### src/rtl/ir_pkg.sv
// Shared IR link definitions: FSM states and pulse-distance timing units used by both
// the wand transmitter and the game-side receiver decoder.
package ir_pkg;

  localparam int unsigned IR_CODE_W        = 16;
  localparam int unsigned LEAD_MARK_UNITS  = 16;
  localparam int unsigned LEAD_SPACE_UNITS = 8;
  localparam int unsigned ZERO_SPACE_UNITS = 1;
  localparam int unsigned ONE_SPACE_UNITS  = 3;
  localparam int unsigned STOP_UNITS       = 1;

  typedef enum logic [2:0] {
    StIdle,
    StLeadMark,
    StLeadSpace,
    StBitMark,
    StBitSpace,
    StStopMark,
    StGap
  } ir_state_e;

  function automatic logic is_mark(input ir_state_e s);
    return (s == StLeadMark) || (s == StBitMark) || (s == StStopMark);
  endfunction

endpackage

### src/rtl/ir_carrier_gen.sv
// Square-wave carrier for the IR LED: restarts high at each mark entry, toggles every
// CARRIER_HALF cycles while enabled, and sits at 0 otherwise.
module ir_carrier_gen
  import ir_pkg::*;
#(
  parameter int unsigned CARRIER_HALF = 658
) (
  input  logic clock,
  input  logic resetn,
  input  logic enable,
  input  logic restart,
  output logic carrier
);

  localparam int unsigned HALF_W = (CARRIER_HALF > 1) ? $clog2(CARRIER_HALF) : 1;
  localparam logic [HALF_W-1:0] HALF_LAST = HALF_W'(CARRIER_HALF - 1);

  logic [HALF_W-1:0] half_cnt_q, half_cnt_d;
  logic              carrier_q, carrier_d;

  always_comb begin
    half_cnt_d = '0;
    carrier_d  = 1'b0;
    if (restart) begin
      carrier_d = 1'b1;
    end else if (enable) begin
      if (half_cnt_q == HALF_LAST) begin
        half_cnt_d = '0;
        carrier_d  = ~carrier_q;
      end else begin
        half_cnt_d = half_cnt_q + 1'b1;
        carrier_d  = carrier_q;
      end
    end
  end

  always_ff @(posedge clock) begin
    if (!resetn) begin
      half_cnt_q <= '0;
      carrier_q  <= 1'b0;
    end else begin
      half_cnt_q <= half_cnt_d;
      carrier_q  <= carrier_d;
    end
  end

  assign carrier = carrier_q;

endmodule

### src/rtl/ir_transmitter.sv
// Wand-side IR frame transmitter: leader, MSB-first pulse-distance data bits, stop mark, gap.
// Define IR_TX_PARITY_EN to append an even-parity bit after data bit 0.
module ir_transmitter
  import ir_pkg::*;
#(
  parameter int unsigned CARRIER_HALF = 658,
  parameter int unsigned UNIT_CYCLES  = 28100,
  parameter int unsigned GAP_UNITS    = 72
) (
  input  logic                 clock,
  input  logic                 resetn,
  input  logic [IR_CODE_W-1:0] tx_data,
  input  logic                 tx_valid,
  output logic                 tx_ready,
  output logic                 ir_out,
  output logic                 ir_envelope,
  output logic                 busy
);

`ifdef IR_TX_PARITY_EN
  localparam int unsigned FRAME_BITS = IR_CODE_W + 1;
`else
  localparam int unsigned FRAME_BITS = IR_CODE_W;
`endif

  localparam int unsigned CNT_W     = (UNIT_CYCLES > 1) ? $clog2(UNIT_CYCLES) : 1;
  localparam int unsigned MAX_UNITS = (GAP_UNITS > LEAD_MARK_UNITS) ? GAP_UNITS : LEAD_MARK_UNITS;
  localparam int unsigned UNITS_W   = $clog2(MAX_UNITS + 1);

  localparam logic [CNT_W-1:0] UNIT_LAST = CNT_W'(UNIT_CYCLES - 1);
  localparam logic [4:0]       LAST_BIT  = 5'(FRAME_BITS - 1);

  ir_state_e               state_q, state_d;
  logic [CNT_W-1:0]        unit_cnt_q, unit_cnt_d;
  logic [UNITS_W-1:0]      units_left_q, units_left_d;
  logic [4:0]              bit_cnt_q, bit_cnt_d;
  logic [FRAME_BITS-1:0]   shift_q, shift_d;
  logic                    envelope_q, envelope_d;

  logic accept;
  logic unit_last;
  logic state_done;
  logic state_entry;
  logic carrier;
  logic carrier_restart;
  logic carrier_enable;

  assign accept      = tx_valid && (state_q == StIdle);
  assign unit_last   = (unit_cnt_q == UNIT_LAST);
  assign state_done  = unit_last && (units_left_q == UNITS_W'(1));
  // Every transition changes state, so a state difference marks an entry.
  assign state_entry = (state_d != state_q);

  // State register
  always_ff @(posedge clock) begin
    if (!resetn) begin
      state_q <= StIdle;
    end else begin
      state_q <= state_d;
    end
  end

  // Next-state logic
  always_comb begin
    state_d = state_q;
    unique case (state_q)
      StIdle:      if (tx_valid)   state_d = StLeadMark;
      StLeadMark:  if (state_done) state_d = StLeadSpace;
      StLeadSpace: if (state_done) state_d = StBitMark;
      StBitMark:   if (state_done) state_d = StBitSpace;
      StBitSpace: begin
        if (state_done) state_d = (bit_cnt_q == LAST_BIT) ? StStopMark : StBitMark;
      end
      StStopMark:  if (state_done) state_d = StGap;
      StGap:       if (state_done) state_d = StIdle;
      default:     state_d = StIdle;
    endcase
  end

  // Outputs; the LED drive is built only from flops so inputs never reach it directly.
  always_comb begin
    tx_ready    = (state_q == StIdle);
    busy        = (state_q != StIdle);
    envelope_d  = is_mark(state_d);
    ir_envelope = envelope_q;
    ir_out      = envelope_q & carrier;
  end

  // Unit timing and data shifting
  always_comb begin
    units_left_d = units_left_q;
    if (state_entry) begin
      unique case (state_d)
        StLeadMark:  units_left_d = UNITS_W'(LEAD_MARK_UNITS);
        StLeadSpace: units_left_d = UNITS_W'(LEAD_SPACE_UNITS);
        StBitMark:   units_left_d = UNITS_W'(STOP_UNITS);
        StBitSpace:  units_left_d = shift_q[FRAME_BITS-1] ? UNITS_W'(ONE_SPACE_UNITS)
                                                          : UNITS_W'(ZERO_SPACE_UNITS);
        StStopMark:  units_left_d = UNITS_W'(STOP_UNITS);
        StGap:       units_left_d = UNITS_W'(GAP_UNITS);
        default:     units_left_d = '0;
      endcase
    end else if (unit_last && (state_q != StIdle)) begin
      units_left_d = units_left_q - 1'b1;
    end
  end

  always_comb begin
    if (state_entry || (state_q == StIdle) || unit_last) begin
      unit_cnt_d = '0;
    end else begin
      unit_cnt_d = unit_cnt_q + 1'b1;
    end
  end

  always_comb begin
    shift_d   = shift_q;
    bit_cnt_d = bit_cnt_q;
    if (accept) begin
`ifdef IR_TX_PARITY_EN
      shift_d = {tx_data, ^tx_data};
`else
      shift_d = tx_data;
`endif
      bit_cnt_d = '0;
    end else if ((state_q == StBitSpace) && state_done) begin
      shift_d   = shift_q << 1;
      bit_cnt_d = bit_cnt_q + 5'd1;
    end
  end

  always_ff @(posedge clock) begin
    if (!resetn) begin
      unit_cnt_q   <= '0;
      units_left_q <= '0;
      bit_cnt_q    <= '0;
      shift_q      <= '0;
      envelope_q   <= 1'b0;
    end else begin
      unit_cnt_q   <= unit_cnt_d;
      units_left_q <= units_left_d;
      bit_cnt_q    <= bit_cnt_d;
      shift_q      <= shift_d;
      envelope_q   <= envelope_d;
    end
  end

  assign carrier_enable  = is_mark(state_d);
  assign carrier_restart = state_entry && is_mark(state_d);

  ir_carrier_gen #(
    .CARRIER_HALF(CARRIER_HALF)
  ) u_carrier (
    .clock   (clock),
    .resetn  (resetn),
    .enable  (carrier_enable),
    .restart (carrier_restart),
    .carrier (carrier)
  );

endmodule

### config.mk
export PLATFORM = ihp-sg13g2
export DESIGN_NAME = ir_transmitter
export DESIGN_NICKNAME = d
export VERILOG_FILES = /design/src/rtl/ir_pkg.sv /design/src/rtl/ir_carrier_gen.sv /design/src/rtl/ir_transmitter.sv
export SDC_FILE = /design/constraint.sdc
export NUM_CORES = 1
export LEC_CHECK = 0
export ABC_AREA = 1
export BUFFER_PORTS_ARGS = -buffer_cell sg13g2_buf_2
export CAP_MARGIN = 20
export CORE_ASPECT_RATIO = 2
export CORE_UTILIZATION = 45
export CTS_BUF_LIST = sg13g2_buf_8
export CTS_CLUSTER_SIZE = 6
export DETAILED_ROUTE_END_ITERATION = 10
export PLACE_DENSITY = 0.68
export SYNTH_ARGS = -nofsm -noshare
export SYNTH_HDL_FRONTEND = slang
export SYNTH_SLANG_ARGS = --single-unit
### constraint.sdc
create_clock -name clock -period 4.7 [get_ports clock]
set_clock_uncertainty 0.1 [all_clocks]
set_input_delay 0.235 -clock clock [delete_from_list [all_inputs] [get_ports clock]]
set_output_delay 0.235 -clock clock [all_outputs]
set_load 0.02 [all_outputs]
# Word level (Yosys, flattened, before mapping)
# Cells that the tools add are included.
dict set report classes {
  addsub 4
  n_mux 18
  n_reduce_logical 17
  bitwise 4
  eq_ne 18
}
# op count
set op_table {}
lappend op_table {{$pmux 7 s5} 1}
lappend op_table {{$mux 16} 2}
lappend op_table {{$mux 3} 8}
lappend op_table {{$pmux 3 s7} 1}
lappend op_table {{$eq 3x3->1 const B} 6}
lappend op_table {{$add 15x1->15 const B} 1}
lappend op_table {{$eq 15x15->1 const B} 1}
lappend op_table {{$mux 7} 2}
lappend op_table {{$eq 3x2->1 const B} 4}
lappend op_table {{$add 10x1->10 const B} 1}
lappend op_table {{$eq 10x10->1 const B} 1}
lappend op_table {{$eq 7x1->1 const B} 1}
lappend op_table {{$sub 7x1->7 const B} 1}
lappend op_table {{$eq 3x1->1 const B} 2}
lappend op_table {{$reduce_or 2->1} 3}
lappend op_table {{$add 5x1->5 const B} 1}
lappend op_table {{$eq 5x4->1 const B} 1}
lappend op_table {{$logic_and 1x1->1} 5}
lappend op_table {{$logic_or 1x1->1} 4}
lappend op_table {{$reduce_bool 2->1} 2}
lappend op_table {{$reduce_or 4->1} 1}
lappend op_table {{$logic_not 3->1} 1}
lappend op_table {{$mux 1} 3}
lappend op_table {{$ne 3x1->1 const B} 1}
lappend op_table {{5 further kinds} 7}
dict set report totals {
  regBits 58
  input_bits 19
  out_inout_bits 4
}

# Longest topological paths before layout
# Gate-level depths: netlist (run 1).
dict set report logic_depth {
  ltp_word 9
  depth_mapped 16
  depth_no_buf 16
}

# Cells and area by module
# Synthesis (run 1) repeated with hierarchy kept, for this count alone.
dict set report unflattened {
  hier_cells 394
  area_unflattened_um2 5696.9
}
# mod cells_per_inst instances area_per_inst_um2
set modules_own_cells {}
lappend modules_own_cells {ir_transmitter 330 1 4728.0}
lappend modules_own_cells {ir_carrier_gen 64 1 968.9}

# Least setup slack after synthesis (run 1)
# No wires, ideal clock.
dict set report synth_timing {
  kind {reg2reg}
  start {register unit_cnt_q[0]}
  end {register unit_cnt_q[14]}
  path_stages_with_launch 15
  setup_time_ns 0.119
  arrival_time_ns 1.410
  slack_ns 3.072
  n_path_buf 0
  synth_period_minus_slack_ns 1.628
  required_ns 4.481
  cell_sequence {dfrbpq_1 -> nand2_2 -> nor2b_1 -> nand2_1 -> nor3_2 -> nand2_1 -> nor2_1 -> nand2_1 -> inv_1 -> nand2_1 -> nor2b_1 -> nand2_1 -> nor2b_1 -> xnor2_1 -> nor2_1}
}
dict set report synth_between {
  elab_chain_len 8
  elab_cells_between_ends 14
  cone_classes {1 x add/sub; 2 x eq/ne; 7 x mux; 4 x reduce/logical}
}
# item line
set synth_rtl {}
lappend synth_rtl {{start, declared} ir_transmitter.sv:34} ;# logic [CNT_W-1:0] unit_cnt_q, unit_cnt_d;
lappend synth_rtl {{start signal, assigned} ir_transmitter.sv:140} ;# unit_cnt_q <= unit_cnt_d;
lappend synth_rtl {{$eq 15x15->1} ir_transmitter.sv:49} ;# assign unit_last = (unit_cnt_q == UNIT_LAST);
lappend synth_rtl {{$logic_and 1x1->1} ir_transmitter.sv:50} ;# assign state_done = unit_last && (units_left_q == UNITS_W'(1));
lappend synth_rtl {{$mux 3, or another cell as far along} ir_transmitter.sv:75} ;# StGap: if (state_done) state_d = StIdle;
lappend synth_rtl {{$pmux 3 s7} ir_transmitter.sv:66} ;# unique case (state_q)
lappend synth_rtl {{$ne 3x3->1} ir_transmitter.sv:52} ;# assign state_entry = (state_d != state_q);
lappend synth_rtl {{$logic_or 1x1->1 (2 in a row)} ir_transmitter.sv:109} ;# if (state_entry || (state_q == StIdle) || unit_last) begin
lappend synth_rtl {{$reduce_or 2->1 (no line)} n/a}
# Several ways; a longest one is shown, not always the timed one.
# A chain may end at the register's enable or synchronous reset.

# Worst setup path in the final report (run 1)
dict set report layout_timing {
  start {register state_q[1]}
  end {register unit_cnt_q[14]}
}
dict set report layout_between {
  elab_chain_len 6
  elab_cells_between_ends 19
  cone_classes {7 x eq/ne; 8 x mux; 4 x reduce/logical}
}
# item line
set layout_rtl {}
lappend layout_rtl {{start, declared} ir_transmitter.sv:33} ;# ir_state_e state_q, state_d;
lappend layout_rtl {{start signal, assigned} ir_transmitter.sv:57} ;# state_q <= StIdle;
lappend layout_rtl {{start signal, assigned} ir_transmitter.sv:59} ;# state_q <= state_d;
lappend layout_rtl {{$eq 3x3->1, or another cell as far along} ir_transmitter.sv:66}
lappend layout_rtl {{$pmux 3 s7} ir_transmitter.sv:66}
lappend layout_rtl {{$ne 3x3->1} ir_transmitter.sv:52}
lappend layout_rtl {{$logic_or 1x1->1 * (2 in a row)} ir_transmitter.sv:109}
lappend layout_rtl {{$reduce_or 2->1 (no line) *} n/a}
# Every way passes the cells marked *; elsewhere a longest branch is shown, timed or not.

==> results of run 1 <==
-- stage by stage --
step                utilization [%]  area (sq um)  worst slack [ns]
finish                         54.8          6650              2.48
global route                   54.8          6650              2.27
CTS                            54.8          6650              2.48
detailed placement             51.2          6210              2.49
global placement               51.2          6210              2.49
floorplan                         -          6010              3.07
-- final cells by class --
cell class	instances	area, sq um
fill	725	5480
inverter	57	321
clock inverter	7	38.1
clock buffer	17	401
sequential	57	2790
multi-input combinational	274	2410
timing repair buffer	32	272
tie	57	414
-- flip-flops by register name, indices dropped and copies added, names as in the netlist --
register and cells:
shift_q 16, unit_cnt_q 15, u_carrier.half_cnt_q 10, units_left_q 7, bit_cnt_q 5, state_q 2
ir_envelope 1, u_carrier.carrier 1
-- synth_stat cells (all sizes together) --
master	number	area, sq um
nor2b	7	63.5
nand3b	1	12.7
tiehi	1	7.26
nand2b	5	50.8
o21ai	12	109
nand4	4	43.5
nand2	77	577
buf	8	74.4
and2	2	18.1
inv	57	321
nand3	18	163
nor2	77	581
a21oi	11	99.8
a22oi	8	86.8
dfrbpq	57	2790
xnor2	4	58.1
nor4	2	21.8
a221oi	8	116
nor3	38	410
-- power by group --
part | switching [mW] | total (mW) | internal [mW]
clock | 0.142 | 0.409 | 0.267
combinational | 0.0618 | 0.0947 | 0.0328
sequential | 0.0103 | 0.698 | 0.687
-- layer usage --
metal	vias to the layer above	track usage, %	wire length [um]
Metal3	73	8.44	3340
Metal1	1469	-	-
Metal2	1141	18.7	5740
Metal4	0	0.446	534
Metal5	-	0	0
-- path summary, 6_finish.rpt --
check	to	slack [ns]	start	cells past startpoint
max	unit_cnt_q[14]	2.48	state_q[1]	15
min	shift_q[0]	0.12	tx_data[0]	3
max reg2reg	unit_cnt_q[14]	2.48	state_q[1]	15
min reg2reg	unit_cnt_q[0]	0.19	unit_cnt_q[0]	1
-- critical path, cell delays in order, from the launching register on --
cell and delay (ns):
dfrbpq_1 0.22, nor2_1 0.13, nand2_1 0.13, inv_1 0.12, nand2_1 0.21, inv_1 0.23, nor2_2 0.15, inv_2 0.06
nor2_2 0.05, nand2_2 0.04, nand2_2 0.12, nand2_2 0.11, inv_4 0.04, nand2_2 0.08, buf_1 0.23, nor2_1 0.08
-- kinds of logic after synthesis --
family,synth area share [%]
AND/OR/NAND/NOR,34.6
buffers and inverters,7.06
flip-flops,49.8
AO/OA/AOI/OAI,7.34
XOR/XNOR,1.04
other,0.129
==> impl_metrics.py, run 1 <==
metrics = {
    "routing": {
        "via_per_inst": 5.36,
        "drtIter0Drc": 155,
        "wl_per_cell_um": 19.2,
        "drc": 0,
        "drtAntennaViolNets": 0,
        "drtPass1Iterations": 4,
        "vias": 2683,
        "wl_mm": 9.61,
    },
    "grt": {
        "antenna_found_initial": 0,
        "grt_max_degree": 17,
        "grt_pass1_wl_mm": 15.6,
        "grt-ovfl-total": 0,
        "track_usage_pct": 6.61,
        "grt_pass1_vias": 2574,
    },
    "cells_and_area": {
        "diodes": 0,
        "syn_to_final_growth_pct": 18.6,
        "final_nets": 515,
        "layout-drive-gt1-share_pct": 12.8,
        "final_cells": 501,
        "final_cell_mix": "nand2_1, nor2_1, inv_1, dfrbpq_1, tiehi",
        "layout_commonest_cell": "nand2_1",
    },
    "clock_tree": {
        "cts_root_buffer": "buf_8",
        "cts_hold_buf": 0,
        "cts_max_level": 4,
        "postCtsSetupBuffers": 0,
        "tritoncts": "built",
        "clkSlewWorstSetupHoldPaths_ns": 0.03,
        "clk_latency_ns": 0.22,
        "cts_buffer_depth": 2,
        "ctsResizeCount": 0,
        "cts_made_buffers": 17,
        "cts.sinks": 57,
    },
    "worst_setup_path": {
        "cp_max_fo": 8,
        "cp.arrival_ns": 2.22,
        "required_ns": 4.70,
        "setup.worst_path.class": "flip-flop to flip-flop",
        "crit_path_end_kind": "flip-flop",
        "start_kind": "flip-flop",
    },
    "sta": {
        "relSlewSlack_pct": 88.8,
        "drv_slew": 0,
        "drv_fanout": 1,
        "max_freq_ghz": 0.450,
        "rsz0062_at_grt": "no",
        "fin_crit_ns": 2.22,
        "fin_crit_sh_pct": 47.3,
        "setup_viol": 0,
        "worst_pin_slew_ns": 0.282,
        "hold_viol_final": 0,
        "fin_hold_ws_ns": 0.121,
        "setup_tns_ns": 0,
    },
    "run": {
        "maxCapViolCount": 0,
    },
    "floorplan": {
        "nWellTaps": 0,
        "start_util_pct": 46.2,
        "coreArea_sq_um": 12100,
        "die_area_sq_um": 22000,
        "num_io_pins": 23,
        "die_w_um": 114,
        "std_cell_rows": 41,
        "die_y_um": 193,
    },
    "power_and_ir_drop": {
        "p_leak_nw": 361,
        "power_mw": 1.20,
        "power.density_nw_per_um2": 181,
        "peakVddDrop_mv": 1.20,
    },
    "synthesis": {
        "synth_cell_type_count": 26,
        "syn_inst": 397,
        "ys_seq_area_share_pct": 49.8,
        "synth_seq_cells": 57,
        "synth_area_sq_um": 5610,
        "synth.avg_cell_area_sq_um": 14.1,
        "synth_warnings": 1,
    },
    "placement": {
        "io_buffers": 22,
        "dp_hpwl_mm": 7.72,
        "place_inst": 477,
        "gp_congestion": 0.465,
    },
    "status": {
        "status": "finished, violations left",
        "violations": "fanout limit",
    },
    "hold_path": {
        "min_path_type": "primary input to flip-flop",
    },
}
Power figures use the tool's default switching activity.
==> inputs of run 2 (changes only) <==
--- a/config.mk
+++ b/config.mk
@@ -5,7 +5,7 @@
 export SDC_FILE = /design/constraint.sdc
 export NUM_CORES = 1
 export LEC_CHECK = 0
-export ABC_AREA = 1
+export ABC_AREA = 0
 export BUFFER_PORTS_ARGS = -buffer_cell sg13g2_buf_2
 export CAP_MARGIN = 20
 export CORE_ASPECT_RATIO = 2
@@ -13,7 +13,7 @@
 export CTS_BUF_LIST = sg13g2_buf_8
 export CTS_CLUSTER_SIZE = 6
 export DETAILED_ROUTE_END_ITERATION = 10
-export PLACE_DENSITY = 0.68
+export PLACE_DENSITY = 0.7
 export SYNTH_ARGS = -nofsm -noshare
 export SYNTH_HDL_FRONTEND = slang
 export SYNTH_SLANG_ARGS = --single-unit
==> constraint.sdc (replaced) <==
create_clock -name clock -period 1.8 [get_ports clock]
set_clock_uncertainty 0.1 [all_clocks]
set_input_delay 0.09 -clock clock [delete_from_list [all_inputs] [get_ports clock]]
set_output_delay 0.09 -clock clock [all_outputs]
set_load 0.02 [all_outputs]
==> impl_metrics.py, run 2 <==
metrics = {
    "status": {
        "status": "finished, violations left",
        "violations": "fanout limit",
    },
    "cells_and_area": {
        "largest_reg_flops": 16,
        "diodes": 0,
        "layout-drive-gt1-share_pct": 12.5,
        "top_register": "shift_q",
        "final_nets": 479,
        "final_cell_mix": "dfrbpq_1, tiehi, nor2_1, nand2_1, buf_2",
        "postLayoutCoreUtil_pct": 56.8,
        "syn_to_final_growth_pct": 22.1,
        "reg.largest.list": "shift_q x16, unit_cnt_q x15, u_carrier.half_cnt_q x10",
    },
    "grt": {
        "use_metal4_pct": 0.314,
        "grt-ovfl-total": 0,
        "grt_util_metal2_pct": 20.4,
        "grt_pass1_vias": 2606,
        "grt_busiest_layer": "Metal2",
        "grtUsagemetal3_pct": 7.93,
        "grt_max_degree": 17,
        "track_usage_pct": 6.83,
        "grt_pass1_wl_mm": 16.3,
        "antenna_found_initial": 0,
    },
    "synthesis": {
        "netlist.area_leader.share_pct": 49.2,
        "synth_warnings": 1,
        "synth_top_area_cell": "dfrbpq_1",
        "ys.flop_type": "dfrbpq_1",
        "synth_comb_area_leader": "simple AND/OR/NAND/NOR gates",
        "synth_area_leaders": "dfrbpq_1, nor2_1, nand2_1, xnor2_1, xor2_1",
        "synth_simple_gate_area_share_pct": 29.1,
        "synth_xor_area_share_pct": 7.41,
        "synth_cell_type_count": 39,
        "synth_area_sq_um": 5680,
        "synth_compound_area_share_pct": 9.45,
        "synthTopCellsByCount": "dfrbpq_1, nor2_1, nand2_1",
        "synth.most_common_cell": "dfrbpq_1",
        "ys_seq_area_share_pct": 49.2,
        "synth.avg_cell_area_sq_um": 16.5,
        "synth.area.mux_share_pct": 0.639,
        "syn_inst": 345,
        "synth_seq_cells": 57,
    },
    "worst_setup_path": {
        "critPathBufInv": 5,
        "r2r_slack_ns": 0.14,
        "critPathTopFamily": "buffers and inverters",
        "reg2regPathDepth": 9,
        "setup.worst_path.class": "flip-flop to flip-flop",
        "cp_slowest_cell": "dlygate4sd3_1",
        "rr_endpoint": "shift_q[11]",
        "path_cells": "inv_1 -> nand2_2 -> inv_2 -> nand2_2 -> buf_1 -> buf_1 -> o21ai_1 -> dlygate4sd3_1 -> nor2_1",
        "max_stage_delay_ns": 0.39,
        "cp-endpoint": "shift_q[11]",
        "start_kind": "flip-flop",
        "cp_max_fo": 7,
        "r2r_start": "state_q[2]",
        "path_depth": 9,
        "required_ns": 1.80,
        "crit_path_end_kind": "flip-flop",
        "cp.arrival_ns": 1.66,
        "cp-startpoint": "state_q[2]",
    },
    "sta": {
        "fin_crit_ns": 1.66,
        "fin_hold_ws_ns": 0.00597,
        "setup_tns_ns": 0,
        "hold_viol_final": 0,
        "fin_crit_sh_pct": 92.2,
        "worst_slack_ns": 0.140,
        "worst_pin_slew_ns": 0.326,
        "relSlewSlack_pct": 87.0,
        "drv_fanout": 1,
        "setup_viol": 0,
        "max_freq_ghz": 0.602,
        "rsz0062_at_grt": "no",
        "drv_slew": 0,
    },
    "run": {
        "maxCapViolCount": 0,
    },
    "floorplan": {
        "std_cell_rows": 41,
        "die_w_um": 114,
        "coreArea_sq_um": 12200,
        "num_io_pins": 23,
        "nWellTaps": 0,
        "die_area_sq_um": 22200,
        "start_util_pct": 46.5,
        "die_y_um": 194,
    },
    "clock_tree": {
        "tritoncts": "built",
        "clkSlewWorstSetupHoldPaths_ns": 0.03,
        "clk_latency_ns": 0.23,
        "cts_buffer_depth": 2,
        "cts.sinks": 57,
        "cts_root_buffer": "buf_8",
        "cts_max_level": 4,
        "cts_made_buffers": 17,
    },
    "placement": {
        "io_buffers": 22,
        "gp_congestion": 0.493,
        "pre_cts_slack_ns": 0.179,
        "dp_hpwl_mm": 7.86,
    },
    "routing": {
        "drtAntennaViolNets": 0,
        "drtPass1Iterations": 5,
        "via_per_inst": 5.88,
        "drtIter0Drc": 226,
        "wl_mm": 10.1,
        "drc": 0,
        "vias": 2736,
        "wl_per_cell_um": 21.7,
    },
    "power_and_ir_drop": {
        "power.density_nw_per_um2": 435,
        "peakVddDrop_mv": 8.65,
        "p_leak_nw": 361,
    },
    "hold_path": {
        "min_path_type": "primary input to flip-flop",
    },
}
==> run 2: cell count changes in the layout (fill, tap and decap cells not counted), moves of 13 or more <==
cell	delta
nand2_1	-40
nor2_1	-26
xor2_1	+14
nor3_1	-20
inv_1	-42
dlygate4sd3_1	+13
==> run 2: layout make-up <==
type	count	area, sq um
clock buffers	17	401
clock inverters	7	38.1
inverters	12	67.1
fillers	678	5270
repair buffers	56	566
multi-input cells	259	2650
tie cells	57	414
flip-flops and latches	57	2790
==> run 2: report_power, final <==
part	internal [mW]	switching (mW)	total [mW]
Clock	0.696	0.380	1.08
Combinational	0.0730	0.0940	0.167
Sequential	1.76	0.0160	1.77
Total	2.53	0.490	3.02
==> run 2: through the flow <==
stage	instances	total power, mW	cell area, sq um
3_3_place_gp	428	1.93	6270
3_5_place_dp	428	1.94	6270
2_1_floorplan	401	1.89	6090
6_report	465	3.02	6930
4_1_cts	465	3.03	6930
5_1_grt	465	3.11	6930
==> run 2: cell families (layout without fill, tap and decap cells) <==
group / count (synthesis) / after routing
and+or+nand+nor: 176 / 176
DFF: 57 / 57
AOI/OAI and AO/OA: 52 / 52
xor gates and xnor gates: 29 / 29
buffers and inverters: 28 / 92
muxes: 2 / 2
other: 1 / 57
==> run 2: worst reg2reg max path, stage delays in order (launching register included) <==
cell and delay [ns]:
dfrbpq_1 0.23, inv_1 0.12, nand2_2 0.10, inv_2 0.10, nand2_2 0.10, buf_1 0.10
buf_1 0.15, o21ai_1 0.11, dlygate4sd3_1 0.39, nor2_1 0.04
==> run 2: per-layer routing <==
layer | vias to the layer above | wire length, um
Metal4 | 2 | 660
Metal1 | 1430 | -
Metal2 | 1208 | 6140
Metal3 | 96 | 3280
Metal5 | - | 7
==> run 2: what timing repair did <==
action / in CTS / in global routing
endpoints found under the setup margin: 0 / 1
hold buffers: 13 / 0
resized for setup: 0 / 2
hold endpoints to repair: 12 / 0
setup buffers: 0 / 0
==> run 2: worst min-delay path by stage <==
stage	end	cells past startpoint	slack [ns]	startpoint
after floorplan	shift_q[0]	2	0.1	tx_data[0]
after global placement	shift_q[0]	3	0.17	tx_data[0]
after detailed placement	shift_q[0]	3	0.18	tx_data[0]
after CTS	units_left_q[0]	3	0.001	resetn
after global routing	units_left_q[6]	3	0.02	resetn
final	units_left_q[0]	3	0.006	resetn
==> inputs of run 3 (changes only) <==
==> constraint.sdc (replaced) <==
create_clock -name clock -period 1.4 [get_ports clock]
set_clock_uncertainty 0.1 [all_clocks]
set_input_delay 0.07 -clock clock [delete_from_list [all_inputs] [get_ports clock]]
set_output_delay 0.07 -clock clock [all_outputs]
set_load 0.02 [all_outputs]
==> impl_metrics.py, run 3 (synthesized netlist as in run 2, its figures left out) <==
metrics = {
    "routing": {
        "drtAntennaViolNets": 0,
        "vias": 3170,
        "drtIter0Drc": 245,
        "wl_mm": 11.9,
        "via_per_inst": 5.83,
        "drc": 0,
        "wl_per_cell_um": 21.9,
        "drtPass1Iterations": 5,
    },
    "power_and_ir_drop": {
        "power_mw": 3.94,
        "peakVddDrop_mv": 12.7,
        "power.density_nw_per_um2": 499,
        "p_leak_nw": 317,
    },
    "cells_and_area": {
        "final_cells": 544,
        "top_register": "shift_q",
        "largest_reg_flops": 16,
        "final_cell_mix": "buf_1, tiehi, dfrbpq_1, buf_2, nor2_1",
        "reg.largest.list": "shift_q x16, unit_cnt_q x15, u_carrier.half_cnt_q x10",
        "syn_to_final_growth_pct": 38.8,
        "diodes": 0,
        "layout-drive-gt1-share_pct": 23.2,
        "postLayoutCoreUtil_pct": 64.6,
        "finish.instance_area_sq_um": 7890,
        "num-fill-cells": 623,
        "layout_commonest_cell": "buf_1",
        "final_nets": 558,
    },
    "placement": {
        "dp_hpwl_mm": 8.64,
        "pre_cts_slack_ns": -0.0617,
        "place_inst": 483,
        "io_buffers": 22,
        "gp_congestion": 0.504,
        "placed_area_sq_um": 6770,
    },
    "floorplan": {
        "num_io_pins": 23,
        "coreArea_sq_um": 12200,
        "start_util_pct": 46.5,
        "die_y_um": 194,
        "std_cell_rows": 41,
        "nWellTaps": 0,
        "die_area_sq_um": 22200,
        "die_w_um": 114,
    },
    "worst_setup_path": {
        "cp_max_fo": 6,
        "required_ns": 1.38,
        "start_kind": "flip-flop",
        "cp.arrival_ns": 1.44,
        "crit_path_end_kind": "flip-flop",
        "setup.worst_path.class": "flip-flop to flip-flop",
    },
    "run": {
        "maxCapViolCount": 0,
    },
    "grt": {
        "track_usage_pct": 7.95,
        "grt-ovfl-total": 0,
        "grt_pass1_wl_mm": 19.2,
        "grt_max_degree": 17,
        "grt_pass1_vias": 3048,
        "antenna_found_initial": 0,
    },
    "status": {
        "status": "finished, violations left",
        "violations": "fanout limit, setup timing",
    },
    "clock_tree": {
        "tritoncts": "built",
        "cts_made_buffers": 17,
        "cts.sinks": 57,
        "cts_buffer_depth": 2,
        "clkSlewWorstSetupHoldPaths_ns": 0.03,
        "cts_max_level": 4,
        "cts_root_buffer": "buf_8",
        "clk_latency_ns": 0.22,
    },
    "sta": {
        "drv_slew": 0,
        "relSlewSlack_pct": 91.1,
        "setup_viol": 10,
        "max_freq_ghz": 0.686,
        "rsz0062_at_grt": "yes",
        "fin_crit_ns": 1.46,
        "hold_viol_final": 0,
        "fin_crit_sh_pct": 104,
        "drv_fanout": 1,
        "worst_slack_ns": -0.0585,
        "worst_pin_slew_ns": 0.224,
    },
    "hold_path": {
        "min_path_type": "primary input to flip-flop",
    },
}
run 3: cell count changes in the layout (fill, tap and decap cells not counted), moves of 8 or more:
cell,delta
nor2_1,-11
buf_8,+10
buf_1,+49
nor2_2,+11
buf_2,+17
dfrbpq_2,+8
dfrbpq_1,-8
run 3: worst max-delay path, stage by stage, from the launching register on:
cell	delay, ns
dfrbpq_2	0.20
nand2b_1	0.10
nor4_2	0.23
buf_1	0.12
and3_2	0.19
o21ai_1	0.08
or3_1	0.17
o21ai_1	0.12
run 3: what timing repair did:
action	4_1_cts	5_1_grt
hold endpoints to repair	13	0
setup buffers	13	14
pin swaps	12	49
gates resized for setup	15	48
hold buffers	14	0
endpoints found under the setup margin	39	54
run 3: final cells by class:
| class | count | area [sq um] | share of cell area (%) |
|---|---|---|---|
| multi-input cells | 259 | 2800 | 35.5 |
| flip-flops and latches | 57 | 2810 | 35.6 |
| inverters | 12 | 67.1 | 0.851 |
| tie cells | 57 | 414 | 5.25 |
| clock inverters | 7 | 38.1 | 0.483 |
| repair buffers | 135 | 1360 | 17.2 |
| clock buffers | 17 | 401 | 5.09 |
run 3: layer usage:
metal   track usage, %  wire length (um)
Metal5               0                 0
Metal4            1.11              1210
Metal2            22.8              6960
Metal3            9.42              3730
run 3: power breakdown:
group,internal [mW],switching (mW)
sequential,2.26,0.0175
combinational,0.123,0.141
clock,0.895,0.495
total,3.28,0.654
run 3: final timing paths:
kind	depth (start not counted)	startpoint	slack [ns]	end
worst max-delay path	7	units_left_q[1]	-0.06	u_carrier.carrier
worst min register to register	1	unit_cnt_q[0]	0.17	unit_cnt_q[0]
worst min-delay path	3	tx_data[7]	0.02	shift_q[7]
worst max register to register	7	units_left_q[1]	-0.06	u_carrier.carrier
run 3: through the flow:
stage	setup TNS [ns]	hold slack, ns
detailed placement	-0.708	0.164
global placement	-0.0933	0.154
floorplan	0	0.0758
global route	-2.05	0.0274
CTS	-0.0755	0.00759
finish	-0.214	0.0160
